`src/rtl/dl_trans_sched.sv`:
```
// Downlink frequency-domain transmit scheduler: frame pulse, buffer read strobe/address,
// antenna slot index, and frame-aligned bandwidth configuration for the dual-carrier interleaver.
module dl_trans_sched #(
  parameter int          FRAME_LEN = 4096,
  parameter int          ADDR_W    = 12,
  parameter logic [3:0]  BW_RST    = 4'h4
) (
  input  logic              clk_491,
  input  logic              rst_491_n,
  input  logic              i_enable,
  input  logic              i_cfg_valid,
  input  logic [3:0]        i_cfg_bw,
  input  logic              i_err_clr,
  output logic              o_cfg_ack,
  output logic              o_cfg_err,
  output logic [31:0]       o_bandwidth_sel,
  output logic              o_freq_ffram,
  output logic              o_rd_en,
  output logic [ADDR_W-1:0] o_rd_addr,
  output logic [4:0]        o_ant_idx,
  output logic              o_busy,
  output logic [1:0]        o_dbg_state
);

  typedef enum logic [1:0] {
    ST_IDLE = 2'd0,
    ST_ARM  = 2'd1,
    ST_RUN  = 2'd2
  } state_t;

  localparam logic [ADDR_W-1:0] FCNT_LAST = ADDR_W'(FRAME_LEN - 1);

  state_t            state, state_n;
  logic [ADDR_W-1:0] fcnt, fcnt_n;
  logic [4:0]        acnt, acnt_n;
  logic [4:0]        ant_last;
  logic [3:0]        active_bw, active_n;
  logic [3:0]        pending_bw;
  logic              rd_en_q, busy_q, ffram_q, ack_q, err_q;
  logic              cfg_code_ok;

  function automatic logic bw_code_ok(input logic [3:0] code);
    case (code)
      4'h1, 4'h2, 4'h3, 4'h4, 4'h5, 4'h6, 4'h8, 4'h9, 4'hA: bw_code_ok = 1'b1;
      default:                                              bw_code_ok = 1'b0;
    endcase
  endfunction

  assign cfg_code_ok = bw_code_ok(i_cfg_bw);

  // Antenna period is 32/16/8 slots; FRAME_LEN is a multiple of 32 so acnt is 0 at every wrap.
  always_comb begin
    case (active_bw)
      4'h1:       ant_last = 5'd31;
      4'h2, 4'h3: ant_last = 5'd15;
      default:    ant_last = 5'd7;
    endcase
  end

  always_comb begin
    state_n  = state;
    fcnt_n   = fcnt;
    acnt_n   = acnt;
    active_n = active_bw;
    case (state)
      ST_IDLE: begin
        if (i_enable) state_n = ST_ARM;
      end
      ST_ARM: begin
        active_n = pending_bw;
        fcnt_n   = '0;
        acnt_n   = '0;
        state_n  = ST_RUN;
      end
      ST_RUN: begin
        if (fcnt == FCNT_LAST) begin
          // Stop is only honoured here, so a frame is never truncated; counters hold on stop.
          if (!i_enable) begin
            state_n = ST_IDLE;
          end else begin
            fcnt_n   = '0;
            acnt_n   = '0;
            active_n = pending_bw;
          end
        end else begin
          fcnt_n = fcnt + 1'b1;
          acnt_n = (acnt == ant_last) ? 5'd0 : acnt + 1'b1;
        end
      end
      default: state_n = ST_IDLE;
    endcase
  end

  always_ff @(posedge clk_491 or negedge rst_491_n) begin
    if (!rst_491_n) begin
      state     <= ST_IDLE;
      fcnt      <= '0;
      acnt      <= '0;
      active_bw <= BW_RST;
      rd_en_q   <= 1'b0;
      busy_q    <= 1'b0;
      ffram_q   <= 1'b0;
    end else begin
      state     <= state_n;
      fcnt      <= fcnt_n;
      acnt      <= acnt_n;
      active_bw <= active_n;
      rd_en_q   <= (state_n == ST_RUN);
      busy_q    <= (state_n != ST_IDLE);
      ffram_q   <= (state_n == ST_RUN) && (fcnt_n == '0);
    end
  end

  // Config handshake: i_cfg_valid is a one-cycle request with no back-pressure; it is always
  // accepted and answered by a one-cycle o_cfg_ack on the following cycle. Valid codes land in
  // pending_bw and only reach active_bw at ARM or a frame wrap.
  always_ff @(posedge clk_491 or negedge rst_491_n) begin
    if (!rst_491_n) begin
      pending_bw <= BW_RST;
      ack_q      <= 1'b0;
      err_q      <= 1'b0;
    end else begin
      ack_q <= i_cfg_valid;
      if (i_cfg_valid && cfg_code_ok) pending_bw <= i_cfg_bw;
      if (i_cfg_valid && !cfg_code_ok) err_q <= 1'b1;
      else if (i_err_clr)              err_q <= 1'b0;
    end
  end

  assign o_cfg_ack       = ack_q;
  assign o_cfg_err       = err_q;
  assign o_bandwidth_sel = {28'd0, active_bw};
  assign o_freq_ffram    = ffram_q;
  assign o_rd_en         = rd_en_q;
  assign o_rd_addr       = fcnt;
  assign o_ant_idx       = acnt;
  assign o_busy          = busy_q;
  assign o_dbg_state     = state;

endmodule
```
`config.mk`:
```
export PLATFORM = ihp-sg13g2
export DESIGN_NAME = dl_trans_sched
export DESIGN_NICKNAME = d
export VERILOG_FILES = /design/src/rtl/dl_trans_sched.sv
export SDC_FILE = /design/constraint.sdc
export NUM_CORES = 1
export LEC_CHECK = 0
export BUFFER_PORTS_ARGS = -buffer_cell sg13g2_buf_4
export CAP_MARGIN = 20
export CORE_MARGIN = 18
export CORE_UTILIZATION = 46
export DETAILED_ROUTE_END_ITERATION = 16
export PLACE_DENSITY_LB_ADDON = 0.05
export SETUP_SLACK_MARGIN = 0.05
export SLEW_MARGIN = 20
export SYNTH_ARGS = -nofsm -noshare
export SYNTH_HDL_FRONTEND = slang
export SYNTH_SLANG_ARGS = --single-unit
```
`constraint.sdc`:
```
create_clock -name clk_491 -period 1.05 [get_ports clk_491]
set_clock_uncertainty 0.1 [all_clocks]
set_input_delay 0.21 -clock clk_491 [delete_from_list [all_inputs] [get_ports clk_491]]
set_output_delay 0.21 -clock clk_491 [all_outputs]
set_load 0.02 [all_outputs]
```
[After elaboration in Yosys (flattened, before gate mapping)]
Memory sizes are Yosys's and may differ from the RTL's.
Index checks and enable logic that the tools add are counted.
Storage, ports and cells
  bits in registers: 32
  bits in read-only memories: 16
  bits of input ports: 9
  output and inout bits: 56
  word-level logic and storage cells: 53
  memories: 1
Operators by class
  add/subtract/negate cells: 2
  eq/ne operators: 11
  mux-type cells: 17
  reduce and logical (&&, ||, !) cells: 12
Memory list
  (no name shown): words 16, bits a word 1, read ports 1, clocked after Yosys merged registers in 0, wr ports 0, line 43  | case (code)
Operator list (count)
  12-bit two-way mux: 2
  12-bit case mux with 2 select lines: 1
  5-bit case mux with 2 select lines: 2
  5-bit two-way mux: 3
  12-bit by 1-bit adder with 12-bit output (second input constant): 1
  12-bit == test (second input constant): 1
  12-bit logical NOT: 1
  4-bit by 2-bit == test with 1-bit output (second input constant): 2
  4-bit two-way mux: 2
  4-bit case mux with 2 select lines: 1
  2-bit two-way mux: 3
  2-bit case mux with 3 select lines: 1
  2-bit nonzero test: 3
  5-bit by 1-bit adder with 5-bit output (second input constant): 1
  5-bit == test: 1
  2-bit == test (second input constant): 2
  4-bit by 1-bit == test with 1-bit output (second input constant): 1
  2-bit != test (second input constant): 2
  1-bit logical AND: 3
  3-bit != test (second input constant): 1
  3-bit AND reduction: 1
  2-bit by 1-bit == test with 1-bit output (second input constant): 1
  2-bit logical NOT: 1
  1-bit two-way mux: 2
  other kinds (3): 3

[Longest topological paths before layout]
Gate-level depths: netlist (run 1).
  depth after elaboration: 7
  gate-level depth with buffers: 6

[Least setup slack after synthesis (run 1)]
No wires, ideal clock.
  path kind: flip-flop to flip-flop
  start point: register fcnt[7], in the netlist o_rd_addr[7]
  end point: register acnt[0], in the netlist o_ant_idx[0]
  setup time: 0.118 ns
  data arrival time: 0.976 ns
  data required time: 0.832 ns
  setup slack: -0.144 ns
  stages on the path, launching flop included: 7
  cell sequence: dfrbpq_1 -> and4_1 -> and3_1 -> buf_8 -> a21oi_2 -> nor2_2 -> a21o_1
Between the ends
  longest elaborated chain between the ends: 3
Ends and longest elaborated chain
  from (decl): line 34  | logic [ADDR_W-1:0] fcnt, fcnt_n;
  from (signal assigned): line 105  | fcnt <= fcnt_n;
  12-bit == test *: line 76  | if (fcnt == FCNT_LAST) begin
  5-bit two-way mux / 3-bit != test (equally long branches)
  5-bit case mux with 2 select lines / 2-bit AND reduction (equally long branches)
  to (signal assigned): line 106  | acnt <= acnt_n;
  to (decl): line 35  | logic [4:0] acnt, acnt_n;
Every way passes the cells marked *; elsewhere a longest branch is shown, timed or not.
A chain may end at the register's enable or synchronous reset.

[Worst setup path in the final report (run 1)]
  start point: register fcnt[8], in the netlist o_rd_addr[8]
  end point: register active_bw[3]
Between the ends
  longest elaborated chain between the ends: 3
Ends and longest elaborated chain
  12-bit == test: line 76
  2-bit != test (no source line)
  3-bit AND reduction (no source line)
  to (signal assigned): line 107  | active_bw <= active_n;
  to (decl): line 37  | logic [3:0] active_bw, active_n;
Every way passes these cells.

==> results_dict.tcl, run 1 <==
set metrics [dict create \
    status "finished, violations left" \
    violations "negative setup slack" \
    max_cap_violations 0 \
    power.switching_uw 1160 \
    core_region_area_um2 6360 \
    io_pins 65 \
    crit_slowest_cell "dfrbpq_2" \
    critPathKind "flop to flop" \
    worstPathRequired_ps 1050 \
    die_y_um 116 \
    globalRouteOverflowTotal 0 \
    synth_seq_cells 31 \
    wl_um 6270 \
    setup_viol_count_final 19 \
    htreeDepth 3 \
    final_hold_viol_count 0 \
    syn_area_um2 2980 \
    cts_tree "built" \
    dieWidth_um 116 \
    max_stage_delay_ps 190 \
    avgViaCountPerCell 5.33 \
    rows 21 \
    power.static_leakage_uw 0.169 \
    metal4_length_um 317 \
    syn_to_final_growth_pct 41.4 \
    dp_slack_ps -114 \
    wl_metal2_um 3500 \
    crit_chain "and4_1, and3_2, buf_2, a21oi_2, mux2_1" \
    setup_ws_ps -72.9 \
    worst_setup_path_start_kind "flop" \
    worstPathMaxFanout 5 \
    die_area_um2 13600 \
    wire_per_inst_um 22.2 \
    cts_max_path_buffers 2 \
    synth_cells 181 \
    max_freq_ghz 0.891 \
    track_usage 0.0647 \
    worstHoldPathCells 3 \
    numCtsBuffers 9 \
    tightest_slew_ps 236 \
    pwr-share-comb 0.360 \
    port_buffers 36 \
    clk_latency_ps 220 \
    synth_cell_types 29 \
    yosysWarnings 1 \
    critical_path.startpoint "o_rd_addr[8]" \
    hold_class "primary input to flop" \
    grt_pass1_wl_um 9690 \
    seq_area_frac_synth 0.510 \
    period_share 1.07 \
    grt_max_degree 9 \
    cts_root_buf "buf_4" \
    worstHoldStart "i_err_clr" \
    hpwl_um 4900 \
    clk_pin_slew_worst_paths_ps 40 \
    place.gp.congestion 0.533 \
    yosysTopAreaCell "dfrbpq_1" \
    p_per_area_nw_per_um2 1040 \
    crit_family "simple AND/OR/NAND/NOR gates" \
    r2r_start "o_rd_addr[8]" \
    clkPwrFrac 0.148 \
    slew_violations 0 \
    rr_worst_depth 5 \
    crit_buf_inv 1 \
    ir_drop_mv 6.10 \
    rsz0062_at_grt "yes" \
    fin_nets 287 \
    critPathArrivalTime_ps 1120 \
    first_pass_iters 4 \
    num_vias 1503 \
    drive_gt1_frac 0.291 \
    synth_area_leaders "dfrbpq_1, buf_1, mux2_1, nand2_1, a21oi_1" \
    diodes 0 \
    min_period_ps 1120 \
    relSlewSlack 0.906 \
    drt_iter0_drc 98 \
    post-synth-top-area-fraction 0.510 \
    top_layer_used "Metal4" \
    switching_share 0.263 \
    ant_nets 0 \
    start_util 0.468 \
    drv_fanout 0 \
    crit_cells 5 \
    synth.avg_cell_area_um2 16.4 \
    drc 0 \
    grt_pass1_vias 1478 \
    cts_sinks 31 \
    wl_metal3_um 2460 \
    tapCellCount 0 \
    end_kind "flop" \
    internal-power_uw 3240 \
    antenna_found_initial 0 \
    p_total_uw 4400 \
    share_seq_of_total_power 0.491 \
]
==> path summary, 6_finish.rpt <==
path	endpoint	slack, ps
max	active_bw[3]	-70
min	o_cfg_err	90
max reg2reg	active_bw[3]	-70
min reg2reg	o_cfg_err	190
max in group asynchronous	o_rd_addr[7]	450
min in group asynchronous	o_ant_idx[4]	100
==> cell usage in the layout, fill, tap and decap left out, types with 8 or more instances in the layout <==
master    Yosys  routed
tielo         1      28
mux2_1        9       9
a21oi_1      10       9
buf_4         0      42
dfrbpq_2      0       8
dfrbpq_1     31      23
nand2_1      17      16
inv_1         8       8
buf_1        31      43
buf_2         0      15
==> registers in the layout, indices dropped and copies added (netlist names) <==
name and cells:
active_bw 4, o_rd_addr 12, o_cfg_ack 1, o_busy 1, o_rd_en 1, o_cfg_err 1
o_dbg_state 1, pending_bw 4, o_ant_idx 5, o_freq_ffram 1
==> kinds of logic after synthesis <==
family                    share of synthesized area
AOI/OAI and AO/OA                             0.127
xor gates and xnor gates                    0.00488
buffers and inverters                         0.106
DFF                                           0.510
muxes                                        0.0548
other                                       0.00244
and+or+nand+nor                               0.194
==> cell usage after synthesis <==
cell	count
buf_1	31
dfrbpq_1	31
nand2_1	17
a21oi_1	10
mux2_1	9
inv_1	8
nor2_1	8
o21ai_1	7
a21o_1	6
a221oi_1	6
and2_1	6
nand2b_1	5
nor3_1	5
nand3_1	4
a22oi_1	3
and3_1	3
nand3b_1	3
nor2b_1	3
or2_1	3
a21oi_2	2
buf_8	2
or3_1	2
and3_2	1
and4_1	1
nand4_1	1
nor2_2	1
nor4_1	1
tielo	1
xor2_1	1
==> power groups by stage <==
stage | logic (uW) | registers [uW] | clock network [uW]
3_3_place_gp | 1260 | 2170 | 0
4_1_cts | 1420 | 2160 | 670
2_1_floorplan | 595 | 2310 | 0
3_5_place_dp | 1290 | 2180 | 0
6_report | 1580 | 2160 | 653
5_1_grt | 1710 | 2190 | 731
==> repair_timing <==
item	CTS	global route
gates resized for setup	13	16
setup buffers	3	9
endpoints found under the setup margin	26	33
hold buffers	1	0
hold endpoints to repair	1	0
pin swaps	17	12
==> worst register-to-register path: cells and delay by family, from the launching register on <==
kind	cells	stage delay [ps]
compound gates	1	120
buf+inv	1	100
mux	1	160
simple gates	2	330
flops	1	190
==> stage by stage <==
| step | setup TNS, ps | hold slack [ps] | util | area [um2] | instances |
|---|---|---|---|---|---|
| 3_3_place_gp | -1060 | 180 | 0.592 | 3770 | 255 |
| 3_5_place_dp | -1400 | 186 | 0.592 | 3770 | 255 |
| 4_1_cts | -884 | 79.1 | 0.636 | 4050 | 274 |
| 5_1_grt | -2830 | 66.7 | 0.662 | 4210 | 282 |
| 2_1_floorplan | -976 | 142 | - | 3190 | 208 |
| 6_report | -988 | 88.3 | 0.662 | 4210 | 282 |
==> metal layers <==
metal   vias to the layer above  GRT usage
Metal4                        0    0.00349
Metal5                        -          0
Metal3                       57     0.0886
Metal1                      790          -
Metal2                      656      0.180
==> cell type report <==
cell class	instances	area [um2]
inverter	8	45.4
timing repair buffer	92	1090
multi-input combinational	108	1160
sequential	31	1530
clock buffer	14	167
clock inverter	1	5.44
fill	305	2150
tie	28	203
Power figures use the tool's default switching activity.
==> run 2: changes to the inputs <==
Settings changed: TNS_END_PERCENT set to 30.
==> run 2 against run 1 <==
Against the previous run:
- the run still ends with negative setup slack unresolved
- combinational power grew 3%
- clock power grew 4.0%
- fmax shrank 1.3%
- wire length grew 2.8%
- final cell count shrank 2.8%
- worst hold slack gained 6.8 ps
- power grew 1.4%
- critical path type unchanged
==> results_dict.tcl, run 2 (synthesis results as in run 1) <==
set metrics [dict create \
    clk_latency_ps 220 \
    max_stage_delay_ps 190 \
    port_buffers 36 \
    tapCellCount 0 \
    period_share 1.08 \
    drive_gt1_frac 0.277 \
    drv_fanout 0 \
    p_per_area_nw_per_um2 1070 \
    max_freq_ghz 0.879 \
    rows 21 \
    setup_viol_count_final 20 \
    start_util 0.468 \
    wl_metal2_um 3540 \
    power.static_leakage_uw 0.168 \
    wire_per_inst_um 23.5 \
    clk_pin_slew_worst_paths_ps 40 \
    min_period_ps 1140 \
    htreeDepth 3 \
    critPathKind "flop to flop" \
    layout_commonest_cell "buf_4" \
    cts_tree "built" \
    largest_reg_flops 12 \
    critical_path.startpoint "o_rd_addr[5]" \
    dieWidth_um 116 \
    cts_root_buf "buf_4" \
    core_region_area_um2 6360 \
    grt_pass1_vias 1449 \
    relSlewSlack 0.913 \
    ir_drop_mv 9.31 \
    p_total_uw 4460 \
    grt_pass1_wl_um 10000 \
    wl_metal3_um 2730 \
    diodes 0 \
    first_pass_iters 4 \
    num_vias 1467 \
    crit_chain "and4_1, and3_2, a21oi_2, buf_1, a221oi_1" \
    worst_setup_path_start_kind "flop" \
    die_y_um 116 \
    end_kind "flop" \
    track_usage 0.0681 \
    status "finished, violations left" \
    layout_common_cells "buf_4, buf_1, tielo" \
    final_hold_viol_count 0 \
    hold_class "primary input to async pin" \
    die_area_um2 13600 \
    r2r_start "o_rd_addr[5]" \
    ant_nets 0 \
    rsz0062_at_grt "yes" \
    numCtsBuffers 9 \
    violations "negative setup slack" \
    hpwl_um 5080 \
    slew_violations 0 \
    wl_um 6450 \
    worstPathMaxFanout 4 \
    setup_ws_ps -87.3 \
    crit_slowest_cell "dfrbpq_2" \
    dp_slack_ps -109 \
    fillers 318 \
    avgViaCountPerCell 5.35 \
    syn_to_final_growth_pct 39.7 \
    cts_sinks 31 \
    cts_max_path_buffers 2 \
    top_layer_used "Metal5" \
    rr_worst_depth 5 \
    critPathArrivalTime_ps 1100 \
    antenna_found_initial 0 \
    max_cap_violations 0 \
    fin_nets 278 \
    drt_iter0_drc 102 \
    globalRouteOverflowTotal 0 \
    io_pins 65 \
    place.gp.congestion 0.579 \
    tightest_slew_ps 218 \
    metal4_length_um 169 \
    drc 0 \
    worstPathRequired_ps 1010 \
    grt_max_degree 9 \
]
-- run 2: timing repair --
item / CTS / global route
hold buffers: 1 / 0
setup endpoints to repair: 28 / 37
hold endpoints to repair: 1 / 0
setup buffers: 4 / 3
pin swaps: 14 / 11
gates resized for setup: 9 / 18
-- run 2: where the power goes --
group / switching (uW) / internal, uW
clock: 299 / 380
combinational: 749 / 875
sequential: 139 / 2020
-- run 2: critical path: cells and delay by family, from the launching register on --
| kind | cells | cell delay [ps] |
|---|---|---|
| AO/OA/AOI/OAI | 2 | 250 |
| buffers and inverters | 1 | 100 |
| flip-flops | 1 | 190 |
| AND/OR/NAND/NOR | 2 | 340 |
-- run 2: routing by layer --
metal	up-vias	global-route usage
Metal2	655	0.184
Metal3	33	0.0995
Metal4	2	0
Metal1	777	-
Metal5	-	0
-- run 2: area by class of cell --
type / count / area, um2 / area share
Timing Repair Buffer: 83 / 1050 / 0.253
Sequential cell: 31 / 1530 / 0.369
Tie cell: 28 / 203 / 0.0488
Inverter: 8 / 45.4 / 0.0109
Multi-Input combinational cell: 108 / 1140 / 0.275
Clock buffer: 15 / 174 / 0.0419
Clock inverter: 1 / 5.44 / 0.00131
-- run 2: metrics by stage --
stage | utilization | cell area, um2 | hold slack [ps] | TNS (ps) | std cells
finish | 0.654 | 4160 | 95.1 | -1150 | 274
global route | 0.654 | 4160 | 78.4 | -2870 | 274
CTS | 0.627 | 3990 | 87.1 | -776 | 271
detailed placement | 0.585 | 3720 | 203 | -1410 | 250
global placement | 0.585 | 3720 | 179 | -815 | 250
floorplan | - | 3190 | 142 | -1020 | 208
-- run 2: worst paths after layout --
path	slack [ps]	endpoint
worst max-delay path	-90	o_rd_addr[2]
worst min-delay path	100	active_bw[0]
worst max register to register	-90	o_rd_addr[2]
worst min register to register	210	o_cfg_err
max in group asynchronous	470	pending_bw[0]
min in group clk_491	100	o_cfg_err
==> run 3: changes to the inputs <==
Settings changed: CORE_ASPECT_RATIO set to 0.6, CORE_MARGIN 18 to 24.
==> run 3 against run 2 <==
Against the previous run:
- clock power shrank 4.3%
- critical path depth is 1 higher
- sequential share of layout area decreased by 0.080 points
- non-clock buffer count increased by 8
- sequential power about the same
- critical path type unchanged
- via count is 1.6% higher
- largest cell class unchanged
- critical endpoint is now o_ant_idx[1]
- die area is 24% higher
- flip-flop and latch count is the same
- core utilization grew 5.5 points
- largest power group unchanged
- the flow still finishes with violations (negative setup slack)
- cell area rose by 0.22%
- global-route usage is 1.1 points lower
==> results_dict.tcl, run 3 (synthesis results as in run 1) <==
set metrics [dict create \
    rows 15 \
    utilization 0.709 \
    drt_iter0_drc 92 \
    syn_to_final_growth_pct 40.0 \
    worstPathMaxFanout 5 \
    power.static_leakage_uw 0.137 \
    track_usage 0.0573 \
    grt_max_degree 9 \
    port_buffers 36 \
    place.gp.congestion 0.611 \
    htreeDepth 3 \
    max_freq_ghz 0.887 \
    drive_gt1_frac 0.300 \
    status "finished, violations left" \
    crit_slowest_cell "dfrbpq_2" \
    grt_use_metal4 0 \
    clk_pin_slew_worst_paths_ps 40 \
    globalRouteOverflowTotal 0 \
    io_pins 65 \
    drv_fanout 0 \
    avgViaCountPerCell 5.32 \
    hold_class "primary input to async pin" \
    worst_setup_path_start_kind "flop" \
    clk_latency_ps 230 \
    fin_nets 286 \
    slew_violations 0 \
    layout_common_cells "buf_4, buf_1, tielo" \
    die_area_um2 16800 \
    start_util 0.506 \
    busiest_layer "Metal2" \
    final_area_um2 4170 \
    core_region_area_um2 5880 \
    grt_use_metal3 0.108 \
    tapCellCount 0 \
    min_period_ps 1130 \
    crit_family "simple AND/OR/NAND/NOR gates" \
    end_kind "flop" \
    largest_reg_flops 12 \
    dp_slack_ps -82.8 \
    die_y_um 110 \
    p_total_uw 4230 \
    crit_chain "and3_2, nand3_1, o21ai_1, buf_2, a21oi_1, a21o_1" \
    use_metal2 0.123 \
    tightest_slew_ps 226 \
    max_stage_delay_ps 190 \
    worstPathRequired_ps 1060 \
    period_share 1.07 \
    critPathKind "flop to flop" \
    setup-tns-final_ps -958 \
    crit_buf_inv 1 \
    grt_pass1_wl_um 10600 \
    final_hold_viol_count 0 \
    layout_commonest_cell "buf_4" \
    wire_per_inst_um 24.6 \
    cts_max_path_buffers 2 \
    cts_root_buf "buf_4" \
    antenna_found_initial 0 \
    violations "negative setup slack" \
    wl_um 6880 \
    grt_pass1_vias 1573 \
    setup_viol_count_final 20 \
    p_per_area_nw_per_um2 1010 \
    critPathArrivalTime_ps 1130 \
    r2r_start "o_rd_addr[0]" \
    cts_tree "built" \
    relSlewSlack 0.910 \
    drc 0 \
    numCtsBuffers 9 \
    dieWidth_um 152 \
    ant_nets 0 \
    critical_path.startpoint "o_rd_addr[0]" \
    ir_drop_mv 9.23 \
    fillers 284 \
    rsz0062_at_grt "yes" \
    max_cap_violations 0 \
    cts_sinks 31 \
    num_vias 1490 \
    hpwl_um 5510 \
    first_pass_iters 4 \
    dpl-instance-area_um2 3770 \
    setup_ws_ps -77.1 \
    diodes 0 \
]
-- run 3: path summary, 6_finish.rpt --
path | slack (ps) | depth (start not counted) | to
setup / recovery | -80 | 6 | o_ant_idx[1]
hold / removal | 80 | 1 | o_ant_idx[0]
setup reg to reg | -80 | 6 | o_ant_idx[1]
hold reg to reg | 190 | 2 | o_cfg_err
max in group asynchronous | 530 | 2 | o_rd_addr[4]
min in group clk_491 | 90 | 3 | o_cfg_err
-- run 3: layer usage --
metal   part of all wire  wire length (um)
Metal2              0.47              3250
Metal3              0.52              3540
Metal4             0.012                86
Metal5                 0                 0
-- run 3: power breakdown --
group	internal [uW]	switching [uW]
logic	693	729
clock network	358	291
registers	2020	141
total	3070	1160
-- run 3: cell type report --
class | count | area, um2 | area share
Inverter | 8 | 45.4 | 0.0109
Sequential cell | 31 | 1530 | 0.368
Clock inverter | 1 | 5.44 | 0.00131
Tie cell | 28 | 203 | 0.0487
Timing Repair Buffer | 91 | 1060 | 0.255
Clock buffer | 13 | 160 | 0.0383
Multi-Input combinational cell | 108 | 1160 | 0.278
-- run 3: through the flow --
step	hold WS, ps	std cells
3_3_place_gp	179	256
4_1_cts	77.8	276
6_report	80.0	280
2_1_floorplan	142	208
3_5_place_dp	185	256
5_1_grt	61.6	280
-- run 3: what timing repair did --
item,in CTS,in global routing
endpoints found under the setup margin,28,37
resized for setup,6,26
pin swaps,10,8
endpoints found under the hold margin,1,0
setup buffers,5,4
gates cloned,0,0
hold buffers,1,0
